--- src/rtl/ndata_width_narrower.sv ---
// ndata_width_narrower
//
// Splits a wide element stream into a narrower one. Each accepted wide beat
// is captured in a one-beat buffer and replayed as NUM_SLOTS narrow beats,
// lowest slot first. On a last beat, trailing slots whose keep bits are all
// zero are not emitted. A last beat with no keep bits set still produces one
// narrow beat (keep=0, last=1), so the packet boundary survives.
// When both widths are equal the block is a plain wire-through with no state.
//
// Ports:
//   clk        rising-edge clock
//   rst        asynchronous, active-high reset
//   in_data    IN_WIDTH elements of data_t, element 0 in the lowest position
//   in_keep    per-element keep for the wide beat
//   in_last    wide beat closes a packet
//   in_valid   wide beat present
//   in_ready   block can take the wide beat this cycle
//   out_data   OUT_WIDTH elements of the current narrow slot
//   out_keep   keep bits of the current narrow slot
//   out_last   narrow beat closes the packet
//   out_valid  narrow beat present
//   out_ready  downstream takes the narrow beat this cycle

module ndata_width_narrower #(
    parameter type data_t    = logic [7:0],
    parameter int  IN_WIDTH  = 8,
    parameter int  OUT_WIDTH = 2
) (
    input  logic                       clk,
    input  logic                       rst,

    input  data_t [IN_WIDTH-1:0]       in_data,
    input  logic  [IN_WIDTH-1:0]       in_keep,
    input  logic                       in_last,
    input  logic                       in_valid,
    output logic                       in_ready,

    output data_t [OUT_WIDTH-1:0]      out_data,
    output logic  [OUT_WIDTH-1:0]      out_keep,
    output logic                       out_last,
    output logic                       out_valid,
    input  logic                       out_ready
);

    localparam int NUM_SLOTS = IN_WIDTH / OUT_WIDTH;
    localparam int IDX_W     = (NUM_SLOTS > 1) ? $clog2(NUM_SLOTS) : 1;

    // Reject configurations the slicing logic cannot handle.
    if ((IN_WIDTH <= 0) || ((IN_WIDTH & (IN_WIDTH - 1)) != 0)) begin : g_bad_in_width
        $error("ndata_width_narrower: IN_WIDTH must be a power of two");
    end
    if ((OUT_WIDTH <= 0) || ((OUT_WIDTH & (OUT_WIDTH - 1)) != 0)) begin : g_bad_out_width
        $error("ndata_width_narrower: OUT_WIDTH must be a power of two");
    end
    if (OUT_WIDTH > IN_WIDTH) begin : g_bad_ratio
        $error("ndata_width_narrower: OUT_WIDTH must not exceed IN_WIDTH");
    end
    if ((OUT_WIDTH > 0) && ((IN_WIDTH % OUT_WIDTH) != 0)) begin : g_bad_multiple
        $error("ndata_width_narrower: IN_WIDTH must be a multiple of OUT_WIDTH");
    end

    if (IN_WIDTH == OUT_WIDTH) begin : g_passthrough

        assign out_data  = in_data;
        assign out_keep  = in_keep;
        assign out_last  = in_last;
        assign out_valid = in_valid;
        assign in_ready  = out_ready;

    end else begin : g_narrow

        typedef enum logic {
            EMPTY = 1'b0,
            HOLD  = 1'b1
        } state_t;

        state_t                 state_q;
        state_t                 state_d;

        data_t [IN_WIDTH-1:0]   buf_data;
        logic  [IN_WIDTH-1:0]   buf_keep;
        logic                   buf_last;
        logic  [IDX_W-1:0]      slot_idx;
        logic  [IDX_W-1:0]      final_idx;

        logic                   held;
        logic                   at_final;
        logic                   accept;
        logic  [IDX_W-1:0]      last_keep_slot;
        logic  [IDX_W-1:0]      load_final;

        assign held     = (state_q == HOLD);
        assign at_final = (slot_idx == final_idx);

        // The buffer frees up in the same cycle its final slot is handed off,
        // which is what lets back-to-back wide beats stream without a bubble.
        assign in_ready = !held || (out_ready && at_final);
        assign accept   = in_valid && in_ready;

        // Highest slot with any keep bit set; stays 0 when nothing is kept so
        // an empty last beat still emits a single boundary beat.
        always_comb begin
            last_keep_slot = '0;
            for (int s = 0; s < NUM_SLOTS; s++) begin
                if (|in_keep[s*OUT_WIDTH +: OUT_WIDTH]) begin
                    last_keep_slot = IDX_W'(s);
                end
            end
        end

        assign load_final = in_last ? last_keep_slot : IDX_W'(NUM_SLOTS - 1);

        always_ff @(posedge clk or posedge rst) begin
            if (rst) begin
                state_q <= EMPTY;
            end else begin
                state_q <= state_d;
            end
        end

        // EMPTY waits for a wide beat; HOLD returns to EMPTY only when the
        // final slot leaves and no follow-on beat is waiting.
        always_comb begin
            state_d = state_q;
            case (state_q)
                EMPTY: begin
                    if (in_valid) begin
                        state_d = HOLD;
                    end
                end
                HOLD: begin
                    if (out_ready && at_final && !in_valid) begin
                        state_d = EMPTY;
                    end
                end
                default: begin
                    state_d = EMPTY;
                end
            endcase
        end

        // Buffer load on accept; otherwise walk the slot index on each
        // narrow handshake until the final slot.
        always_ff @(posedge clk or posedge rst) begin
            if (rst) begin
                buf_data  <= '0;
                buf_keep  <= '0;
                buf_last  <= 1'b0;
                slot_idx  <= '0;
                final_idx <= '0;
            end else if (accept) begin
                buf_data  <= in_data;
                buf_keep  <= in_keep;
                buf_last  <= in_last;
                slot_idx  <= '0;
                final_idx <= load_final;
            end else if (held && out_ready && !at_final) begin
                slot_idx  <= slot_idx + 1'b1;
            end
        end

        assign out_valid = held;
        assign out_data  = buf_data[int'(slot_idx)*OUT_WIDTH +: OUT_WIDTH];
        assign out_keep  = buf_keep[int'(slot_idx)*OUT_WIDTH +: OUT_WIDTH];
        assign out_last  = buf_last && at_final;

    end

endmodule

--- config.mk ---
export PLATFORM = asap7
export DESIGN_NAME = ndata_width_narrower
export DESIGN_NICKNAME = d
export VERILOG_FILES = /design/src/rtl/ndata_width_narrower.sv
export SDC_FILE = /design/constraint.sdc
export NUM_CORES = 1
export LEC_CHECK = 0
export ABC_AREA = 0
export BUFFER_PORTS_ARGS = -buffer_cell BUFx2_ASAP7_75t_R
export CORE_MARGIN = 1
export CORE_UTILIZATION = 35
export CORNER = TC
export CTS_CLUSTER_DIAMETER = 10
export DETAILED_ROUTE_END_ITERATION = 10
export HOLD_SLACK_MARGIN = 15.0
export PLACE_DENSITY = 0.67
export SYNTH_ARGS = -nofsm -noshare
export SYNTH_HDL_FRONTEND = slang
export SYNTH_SLANG_ARGS = --single-unit
export TNS_END_PERCENT = 50
--- constraint.sdc ---
# times in ps, capacitances in fF
create_clock -name clk -period 260 [get_ports clk]
set_input_delay 39 -clock clk [delete_from_list [all_inputs] [get_ports clk]]
set_output_delay 39 -clock clk [all_outputs]
set_load 1 [all_outputs]
Word level (Yosys, flattened, before mapping)
Index checks and enable logic that the tools add are counted.
Operators by class
  $add $sub $neg: 1
  equal/unequal tests: 1
  shift-type cells: 9
  multiplexer cells: 9
  bitwise gates (word level): 1
  reductions and logical operators: 14
Operators by type and width (count)
  variable part select 8 x 4 -> 2 bit: 9
  two-way mux 2 bit: 5
  logical AND 1 bit: 6
  OR reduction 2 bit: 3
  zero test 1 bit: 3
  two-way mux 1 bit: 3
  adder 2 x 1 -> 2 bit, second input constant: 1
  equality test 2 bit: 1
  case mux 1 bit (2 select lines): 1
  nonzero test 2 bit: 1
  logical OR 1 bit: 1
  inverter 1 bit: 1
Storage, ports and cells
  flip-flop bits (word level): 78
  bits of input ports: 77
  output and inout bits: 21

Logic depth before layout (Yosys ltp)
Gate-level depths: netlist of the first run.
  depth in word-level cells: 5
  depth in mapped cells: 7
  gate-level depth less buffers: 4

Worst setup path before layout of the first run
No wires, ideal clock.
  kind: reg2reg
  start: reg g_narrow.slot_idx[0]
  end: reg g_narrow.buf_data[0] (netlist bit)
  setup time: 18.8 ps
  data arrival time: 241.7 ps
  required time: 241.2 ps
  setup slack: -0.5 ps
  cell stages (with the launch flop): 8
  buffers on the path: 3
  cells stage by stage: DFFASRHQNx1 > XNOR2x1 > AO32x1 > BUFx6f > BUFx12f > BUFx6f > NOR2x1 > AO21x2
On the way
  longest elaborated chain between the ends: 4
Ends and longest elaborated chain
  start: declaration: line 83  | logic [IDX_W-1:0] slot_idx;
  start signal: assignment: line 158  | slot_idx <= slot_idx + 1'b1;
  equality test 2 bit: line 93  | assign at_final = (slot_idx == final_idx);
  logical AND 1 bit: line 97  | assign in_ready = !held || (out_ready && at_final);
  logical OR 1 bit: line 97
  logical AND 1 bit: line 98  | assign accept = in_valid && in_ready;
  end signal: assignment: line 152  | buf_data <= in_data;
  end: declaration: line 80  | data_t [IN_WIDTH-1:0] buf_data;
No other way between the ends.
A chain may end at the register's enable or synchronous reset.

==> flow_metrics.tcl, run 1 <==
set metrics [dict create \
    status "finished, violations left" \
    violations "setup timing" \
    post-route-drc-count 0 \
    wl_per_cell_um 1.76 \
    hold_path_depth 3 \
    root_buffer "BUFx4" \
    slew_headroom 0.726 \
    rows 47 \
    finClkSkew_ps 3.62 \
    p_per_area_nw_per_um2 26100 \
    place_congestion 0.550 \
    timing.final.crit_period_ps 319 \
    overflow 0 \
    seq_area_um2 29.6 \
    drive_above_1_share 0.544 \
    port_buffers 97 \
    r2r-end "g_narrow.buf_data[44]" \
    synthTopCellsByArea "DFFASRHQNx1 (50%), NOR2x1 (12%), AO21x1 (9.9%)" \
    timing.fmax_ghz 3.14 \
    cts.reportedPaths.clkPinSlew_ps 22 \
    reg2reg_from "g_narrow.slot_idx[1]" \
    peakVddDrop_v 0.00610 \
    yosysTopAreaCell "DFFASRHQNx1" \
    finalPower_mw 2.34 \
    multi_input_comb_area_um2 27.2 \
    drv_slew 0 \
    rsz0062_at_grt "yes" \
    synth.distinct_cells 23 \
    worstMarginPinSlew_ps 87.5 \
    ios 98 \
    stdcell_count 840 \
    cap_violations 0 \
    holdCritStartpoint "in_keep[7]" \
    antenna_cells 0 \
    cts.sinks 78 \
    post-dp-hpwl_um 932 \
    dp.cells 656 \
    cp-start-kind "flip-flop" \
    grt_first_pass_wirelength_um 2240 \
    critPathMaxStageDelay_ps 70 \
    hp-class "in2reg" \
    cts_tree "done" \
    wl_um 1480 \
    slowest_stage "DFFASRHQNx1" \
    antenna_left 0 \
    fin_util 0.549 \
    critPathCaptureType "output pin" \
    fin_nets 820 \
    die_w_um 14.9 \
    core_um2 164 \
    path_class "reg2out" \
    hold_path_end "g_narrow.buf_keep[7]" \
    ff2ff_path_depth 6 \
    setup_viol 95 \
    required_ps 221 \
    cts_max_level 3 \
    avgViaCountPerCell 5.92 \
    die-area_um2 223 \
    yosys_warnings 1 \
    syn_area_um2 58.6 \
    worstPathCellList "BUFx6f -> BUFx12f -> NAND2x1 -> OA211x2 -> AO21x1 -> BUFx3" \
    synth_top_area_share 0.505 \
    synth_cells 399 \
    drt-initial-drc-count 80 \
    grt_start_max_net_pins 65 \
    first_global_vias 4763 \
    hold_viol_final 0 \
    p_leak_nw 68.0 \
    areaGrowthSynthToFinish_pct 53.4 \
    cts_buffers 9 \
    first_pass_iters 3 \
    timing.setup.tns_ps -3342 \
    critPathArrivalTime_ps 280 \
    num-fill-cells 851 \
    clkLatencyLatePin_ps 63 \
    clockBufferDepth 2 \
    fin_crit_sh 1.23 \
    ys_seq_elements 78 \
    r2r_slack_ps -41 \
    post-route-worst-setup-slack_ps -58.9 \
    avgSynthCellArea_um2 0.147 \
    vias 4972 \
    crit_fanout 6 \
    grt_use_total 0.0781 \
    initial_core_util 0.358 \
    die_y_um 14.9 \
    place_ws_ps -0.322 \
    yosysSeqAreaShare 0.505 \
]
==> through the flow <==
stage	hold slack, ps	cell area, um2
after floorplan	44.4	62.0
after global placement	60.0	71.3
after detailed placement	60.1	71.3
after CTS	-2.61	84.7
after global routing	16.0	89.9
final	19.5	89.9
==> cell type report <==
type                    instances  area share
multi-input cells             266       0.303
flip-flops and latches         78       0.329
repair buffers                284       0.270
clock inverters                 1    0.000811
clock buffers                  13      0.0157
well taps                      94      0.0305
tie cells                      78      0.0380
inverters                      26      0.0130
==> per-layer routing <==
layer | wire length [um] | global-route usage | vias to the layer above
M1 | - | - | 1918
M5 | 59 | 0.0310 | 0
M7 | 0 | 0 | -
M3 | 752 | 0.157 | 298
M6 | 0 | 0 | 0
M2 | 532 | 0.169 | 2704
M4 | 137 | 0.0256 | 52
==> power by group <==
group          total [mW]  leakage (nW)  internal [mW]  switching [mW]
combinational        1.35          52.7          0.786           0.563
sequential          0.784          13.5          0.611           0.173
clock               0.211          1.76         0.0969           0.114
==> registers in the layout (all words and copies together), names as in the netlist <==
name and flops:
g_narrow.buf_data 64, g_narrow.buf_keep 8, g_narrow.final_idx 2, g_narrow.slot_idx 2
g_narrow.buf_last 1, out_valid 1
==> cells in the final DEF, fill, tap and decap left out, drive strengths merged <==
cell type / netlist / layout
NOR2: 82 / 82
DFFASRHQN: 78 / 78
OAI21: 19 / 19
BUF: 28 / 297
AOI21: 1 / 1
OAI22: 1 / 1
OA211: 18 / 18
OR2: 19 / 19
AND2: 3 / 3
INV: 26 / 27
AND4: 2 / 2
XNOR2: 2 / 2
AO32: 2 / 2
NAND2: 20 / 20
AO21: 96 / 96
TIEHI: 1 / 78
OR4: 1 / 1
==> kinds of logic (layout without fill, tap and decap cells) <==
| group | Yosys count | count (layout) | share of synthesized area |
|---|---|---|---|
| AO/OA/AOI/OAI | 137 | 137 | 0.233 |
| AND/OR/NAND/NOR | 127 | 127 | 0.190 |
| flip-flops | 78 | 78 | 0.505 |
| buffers and inverters | 54 | 324 | 0.0657 |
| XOR/XNOR | 2 | 2 | 0.00572 |
| other | 1 | 78 | 0.000746 |
==> worst max path at each step <==
stage | from | to | slack [ps]
6_report | g_narrow.slot_idx[1] | out_data[13] | -59
5_1_grt | g_narrow.slot_idx[1] | out_data[13] | -69
4_1_cts | g_narrow.slot_idx[1] | in_ready | -57
3_5_place_dp | g_narrow.slot_idx[0] | g_narrow.buf_data[49] | -0.3
3_3_place_gp | g_narrow.slot_idx[0] | g_narrow.buf_data[16] | 10
2_1_floorplan | g_narrow.slot_idx[0] | g_narrow.buf_data[0] | 0.9
==> worst max-delay path: cells and delay by family (launching register included) <==
family | cells | cell delay (ps)
buf+inv | 3 | 71
flops | 1 | 70
compound gates | 2 | 63
simple gates | 1 | 9
==> synthesized netlist by cell type, drive strengths merged <==
cell	count
AND2	3
AND4	2
AO21	96
AO32	2
AOI21	1
BUF	28
DFFASRHQN	78
INV	26
NAND2	20
NOR2	82
OA211	18
OAI21	19
OAI22	1
OR2	19
OR4	1
TIEHI	1
XNOR2	2
==> repair_timing <==
| action | in CTS | in global routing |
|---|---|---|
| pin swaps | 5 | 6 |
| setup buffers | 6 | 7 |
| gates cloned | 3 | 6 |
| setup endpoints to repair | 40 | 96 |
| hold buffers | 138 | 10 |
| resized for setup | 28 | 53 |
| hold endpoints to repair | 95 | 8 |
Power figures use the tool's default switching activity.
==> run 2: changes to the inputs <==
CORE_UTILIZATION = 50   (was 35)
PLACE_DENSITY = 0.86   (was 0.67)
==> run 2 against run 1 <==
The flow still finishes with violations (setup timing). Non-clock buffer count rose by 8. Sequential power is 2% lower. Utilization up 24 points.
==> flow_metrics.tcl, run 2 (synthesized netlist as in run 1, its figures left out) <==
set metrics [dict create \
    p_clk_frac 0.095 \
    path_class "reg2out" \
    timing.final.crit_period_ps 320 \
    cap_violations 0 \
    drv_slew 0 \
    peakVddDrop_v 0.0141 \
    grt_start_max_net_pins 79 \
    wl_um 1680 \
    cts_buffers 9 \
    clkLatencyLatePin_ps 64 \
    ios 98 \
    gr-usage-m3 0.260 \
    stdcell_count 835 \
    regMostFlops "g_narrow.buf_data" \
    die-area_um2 164 \
    drive_above_1_share 0.517 \
    final_cell_mix "BUFx2 (225), NOR2x1 (80), DFFASRHQNx1 (78), TIEHIx1 (78), AO21x1 (66)" \
    hold_slack_ps 15.3 \
    first_pass_iters 3 \
    internal-power_mw 1.50 \
    p_seq_frac 0.326 \
    r2r-end "g_narrow.buf_data[9]" \
    rows 39 \
    post-dp-hpwl_um 925 \
    power_switching_mw 0.869 \
    drt-initial-drc-count 108 \
    fin_nets 829 \
    core_um2 113 \
    use_m4 0.0340 \
    place_congestion 0.559 \
    p_per_area_nw_per_um2 26500 \
    switching_share 0.367 \
    violations "setup timing" \
    crit_fanout 4 \
    timing.fmax_ghz 3.13 \
    die_y_um 12.8 \
    grt_use_total 0.120 \
    die_w_um 12.8 \
    m2_usage 0.248 \
    fin_util 0.790 \
    cp-start-kind "flip-flop" \
    wl_m4_um 212 \
    clockBufferDepth 2 \
    reg.largest.list "g_narrow.buf_data: 64 flops, g_narrow.buf_keep: 8 flops" \
    rsz0062_at_grt "yes" \
    finClkSkew_ps 4.68 \
    hold_viol_final 0 \
    combinationalPowerShare 0.579 \
    timing.setup.tns_ps -2984 \
    slew_headroom 0.402 \
    status "finished, violations left" \
    post-route-worst-setup-slack_ps -59.7 \
    reg2reg_from "g_narrow.slot_idx[1]" \
    overflow 0 \
    wl_per_cell_um 2.01 \
    antenna_cells 0 \
    initial_core_util 0.518 \
    cts_max_level 3 \
    areaGrowthSynthToFinish_pct 52.6 \
    port_buffers 97 \
    first_global_vias 4986 \
    avgViaCountPerCell 6.38 \
    vias 5328 \
    hp-class "in2async" \
    cts.reportedPaths.clkPinSlew_ps 26 \
    final_common_cell "BUFx2" \
    cts_tree "done" \
    critPathArrivalTime_ps 281 \
    worstMarginPinSlew_ps 191 \
    grt_first_pass_wirelength_um 2490 \
    busiest_layer "M3" \
    critPathCaptureType "output pin" \
    required_ps 221 \
    fin_crit_sh 1.23 \
    dr_wl_m3_um 902 \
    cts.sinks 78 \
    largest_reg_flops 64 \
    setup_viol 87 \
    post-route-drc-count 0 \
    root_buffer "BUFx4" \
    r2r_slack_ps -40 \
    drt-m2-wl_um 486 \
    dp.cells 641 \
    p_leak_nw 69.7 \
    ff2ff_path_depth 7 \
    antenna_left 0 \
    num-fill-cells 452 \
]
## run 2: final cells by class
type	instances	area (um2)	area share
Clock inverter	5	0.394	0.00440
Multi-Input combinational cell	267	25.8	0.289
Timing Repair Buffer	292	25.4	0.285
Clock buffer	11	1.27	0.0142
Sequential cell	78	29.6	0.331
Tie cell	78	3.41	0.0382
Inverter	26	1.25	0.0140
Tap cell	78	2.27	0.0254
## run 2: critical path: stages, from the launching register on
cell and delay (ps):
DFFASRHQNx1 67, BUFx3 25, XNOR2x2 39, BUFx6f 21, AND2x4 19, AO21x1 23
BUFx3 20
## run 2: power groups by stage
stage | clock network [mW] | logic, mW | registers, mW
after global routing | 0.235 | 1.42 | 0.778
after detailed placement | 0 | 1.05 | 0.769
after global placement | 0 | 1.03 | 0.766
after floorplan | 0 | 0.854 | 0.751
final | 0.225 | 1.37 | 0.771
after CTS | 0.224 | 1.23 | 0.760
## run 2: worst max-delay path by stage
stage,startpoint,end,slack (ps),depth (start not counted)
floorplan,g_narrow.slot_idx[0],g_narrow.buf_data[0],0.9,7
global placement,g_narrow.slot_idx[1],g_narrow.slot_idx[1],-5,6
detailed placement,g_narrow.slot_idx[1],g_narrow.slot_idx[1],-11,6
CTS,g_narrow.slot_idx[1],out_data[12],-57,6
global route,g_narrow.slot_idx[1],in_ready,-68,6
finish,g_narrow.slot_idx[1],in_ready,-60,6
## run 2: metrics by stage
stage / power (mW) / instance area [um2] / setup WS (ps)
global placement: 1.80 / 70.9 / -4.53
finish: 2.37 / 89.4 / -59.7
floorplan: 1.60 / 62.0 / 0.896
detailed placement: 1.82 / 70.9 / -11.0
global route: 2.43 / 89.4 / -68.4
CTS: 2.21 / 85.8 / -56.5
## run 2: per-layer routing
| layer | share of wire | vias to the layer above |
|---|---|---|
| M7 | 0 | - |
| M6 | 0 | 0 |
| M5 | 0.048 | 0 |
| M4 | 0.13 | 82 |
| M3 | 0.54 | 521 |
| M2 | 0.29 | 2783 |
| M1 | - | 1942 |
## run 2: what timing repair did
item,4_1_cts,5_1_grt
setup buffers,8,7
hold buffers,136,11
endpoints found under the hold margin,99,29
pin swaps,8,12
gates cloned,12,4
gates resized for setup,49,31
endpoints found under the setup margin,61,95
==> run 3: changes to the inputs <==
ABC_AREA = 1   (was 0)
CORE_UTILIZATION = 52   (was 50)
PLACE_DENSITY = 0.87   (was 0.86)
SLEW_MARGIN = 20   (was unset)
==> run 3 against run 2 <==
Critical endpoint is now out_data[0]. The flow still finishes with violations (setup timing). Utilization decreased by 5.3 points. Synthesized cell count increased by 37%. Sequential power decreased by 8.3%. Worst hold slack got worse by 1.0 ps. Total power increased by 29%. Via count increased by 24%. Clock skew decreased by 1.2 ps.
==> flow_metrics.tcl, run 3 <==
set metrics [dict create \
    initial_core_util 0.532 \
    avgSynthCellArea_um2 0.139 \
    clkLatencyLatePin_ps 64 \
    yosys_warnings 1 \
    ys_seq_elements 78 \
    grt_first_pass_wirelength_um 2970 \
    drive_above_1_share 0.345 \
    avgViaCountPerCell 6.90 \
    synthAdderAreaFrac 0 \
    hp-class "in2reg" \
    finClkSkew_ps 3.46 \
    hold_viol_final 0 \
    die_w_um 14.1 \
    p_per_area_nw_per_um2 29000 \
    switching_share 0.437 \
    antenna_cells 0 \
    cts_tree "done" \
    ys.flop_type "DFFASRHQNx1" \
    status "finished, violations left" \
    critPathArrivalTime_ps 280 \
    synth-simple-area-share 0.283 \
    post-route-worst-setup-slack_ps -59.0 \
    synth_cells 548 \
    rsz0062_at_grt "yes" \
    slew_headroom 0.456 \
    cap_violations 0 \
    core_um2 143 \
    vias 6608 \
    first_pass_iters 4 \
    p_seq_frac 0.231 \
    fin_crit_sh 1.23 \
    dp.cells 794 \
    critPathCaptureType "output pin" \
    areaGrowthSynthToFinish_pct 38.5 \
    violations "setup timing" \
    fin_util 0.737 \
    port_buffers 97 \
    synthTopCellsByArea "DFFASRHQNx1 (39%), NAND3x1 (16%), OAI21x1 (12%)" \
    regMostFlops "g_narrow.buf_data" \
    place_congestion 0.589 \
    cts.reportedPaths.clkPinSlew_ps 24 \
    synth_comb_area_leader "simple AND/OR/NAND/NOR gates" \
    post-dp-hpwl_um 1170 \
    yosysTopAreaCell "DFFASRHQNx1" \
    cp-start-kind "flip-flop" \
    fin_nets 943 \
    cts.sinks 78 \
    ios 98 \
    first_global_vias 6013 \
    required_ps 221 \
    antenna_left 0 \
    p_clk_frac 0.076 \
    drv_slew 0 \
    grt_use_total 0.118 \
    crit_fanout 16 \
    root_buffer "BUFx4" \
    largest_reg_flops 64 \
    synth-xor-area-share 0.0109 \
    rows 44 \
    internal-power_mw 1.72 \
    synth.most_common_cell "NAND2x1" \
    die-area_um2 199 \
    worstMarginPinSlew_ps 174 \
    stdcell_count 958 \
    clockBufferDepth 2 \
    overflow 0 \
    path_class "reg2out" \
    final_cell_mix "BUFx2 (200), NAND2x1 (97), INVx1 (81)" \
    finalPower_mw 3.06 \
    timing.final.crit_period_ps 319 \
    peakVddDrop_v 0.0100 \
    synth_top_area_share 0.388 \
    synth.distinct_cells 19 \
    combinationalPowerShare 0.693 \
    setup_viol 96 \
    reg.largest.list "g_narrow.buf_data: 64 flops, g_narrow.buf_keep: 8 flops" \
    timing.fmax_ghz 3.14 \
    die_y_um 14.1 \
    cts_buffers 9 \
    grt_start_max_net_pins 79 \
    wl_per_cell_um 2.24 \
    wl_um 2150 \
    power_switching_mw 1.34 \
    drt-initial-drc-count 206 \
    yosysSeqAreaShare 0.388 \
    p_leak_nw 75.0 \
    cts_max_level 3 \
    syn_area_um2 76.1 \
    async_flop_share 1.00 \
    final_common_cell "BUFx2" \
    synth_compound_area_frac 0.208 \
    post-route-drc-count 0 \
    synthTopCellsByCount "NAND2x1 (97), INVx1 (84), DFFASRHQNx1 (78), OAI21x1 (78), NAND3x1 (76)" \
]
run 3: cell count changes after synthesis, moves of 6 or more:
| cell | change |
|---|---|
| AO21x2 | -30 |
| INVx1 | +58 |
| NOR2x1 | -77 |
| NAND2x1 | +77 |
| OA211x2 | -18 |
| OAI21x1 | +59 |
| NAND3x1 | +76 |
| AO21x1 | +6 |
| OR2x2 | -19 |
| BUFx2 | +10 |
run 3: area by class of cell:
class / instances / area (um2)
well taps: 88 / 2.57
fillers: 518 / 37.6
inverters: 84 / 3.75
repair buffers: 275 / 25.7
tie cells: 78 / 3.41
multi-input cells: 340 / 38.7
clock buffers: 15 / 1.69
flip-flops and latches: 78 / 29.6
run 3: cells by family after synthesis:
family | after synthesis
AND/OR/NAND/NOR | 181
AO/OA/AOI/OAI | 154
buffers and inverters | 129
flip-flops | 78
XOR/XNOR | 5
other | 1
run 3: power by group through the flow:
stage                     Sequential, mW  Combinational (mW)  Clock (mW)
after global placement             0.709                1.56           0
final                              0.707                2.12       0.234
after detailed placement           0.714                1.59           0
after floorplan                    0.692                1.32           0
after global routing               0.713                2.18       0.244
after CTS                          0.699                1.87       0.231
run 3: metal layers:
layer / vias to the layer above / global-route usage / wire, um
M1: 2299 / - / -
M2: 3455 / 0.255 / 611
M3: 745 / 0.254 / 1090
M4: 109 / 0.0297 / 330
M5: 0 / 0.0357 / 111
M6: 0 / 0 / 0
M7: - / 0 / 0
run 3: critical path, stage by stage, from the launching register on:
cell and delay, ps:
DFFASRHQNx1 67, INVx1 19, BUFx3 34, AO21x1 31
AO21x1 26, NAND2x1 15, BUFx3 19
run 3: what timing repair did:
action	4_1_cts	5_1_grt
hold endpoints to repair	86	14
hold buffers	107	14
setup endpoints to repair	95	97
gates resized for setup	56	25
setup buffers	11	7
pin swaps	36	27
gates cloned	8	4
run 3: worst paths after layout:
check                                        end             startpoint  slack (ps)  cells past startpoint
min reg2reg                g_narrow.buf_data[42]  g_narrow.buf_data[42]          67                      3
min in group asynchronous  g_narrow.buf_data[59]                    rst          15                      4
min                        g_narrow.buf_data[38]            in_data[38]          14                      4
max                                  out_data[0]   g_narrow.slot_idx[0]         -59                      6
max in group asynchronous   g_narrow.buf_data[4]                    rst         188                      4
max reg2reg                g_narrow.buf_data[28]   g_narrow.slot_idx[1]         -44                     11
run 3: through the flow:
step	hold WS [ps]	instance area [um2]	worst slack [ps]	TNS, ps
4_1_cts	15.0	102	-54.3	-3794
3_3_place_gp	65.9	88.5	-4.76	-167
3_5_place_dp	66.2	88.5	-11.2	-578
6_report	14.3	105	-59.0	-3539
5_1_grt	13.7	105	-66.0	-4184
2_1_floorplan	47.0	79.5	2.72	0
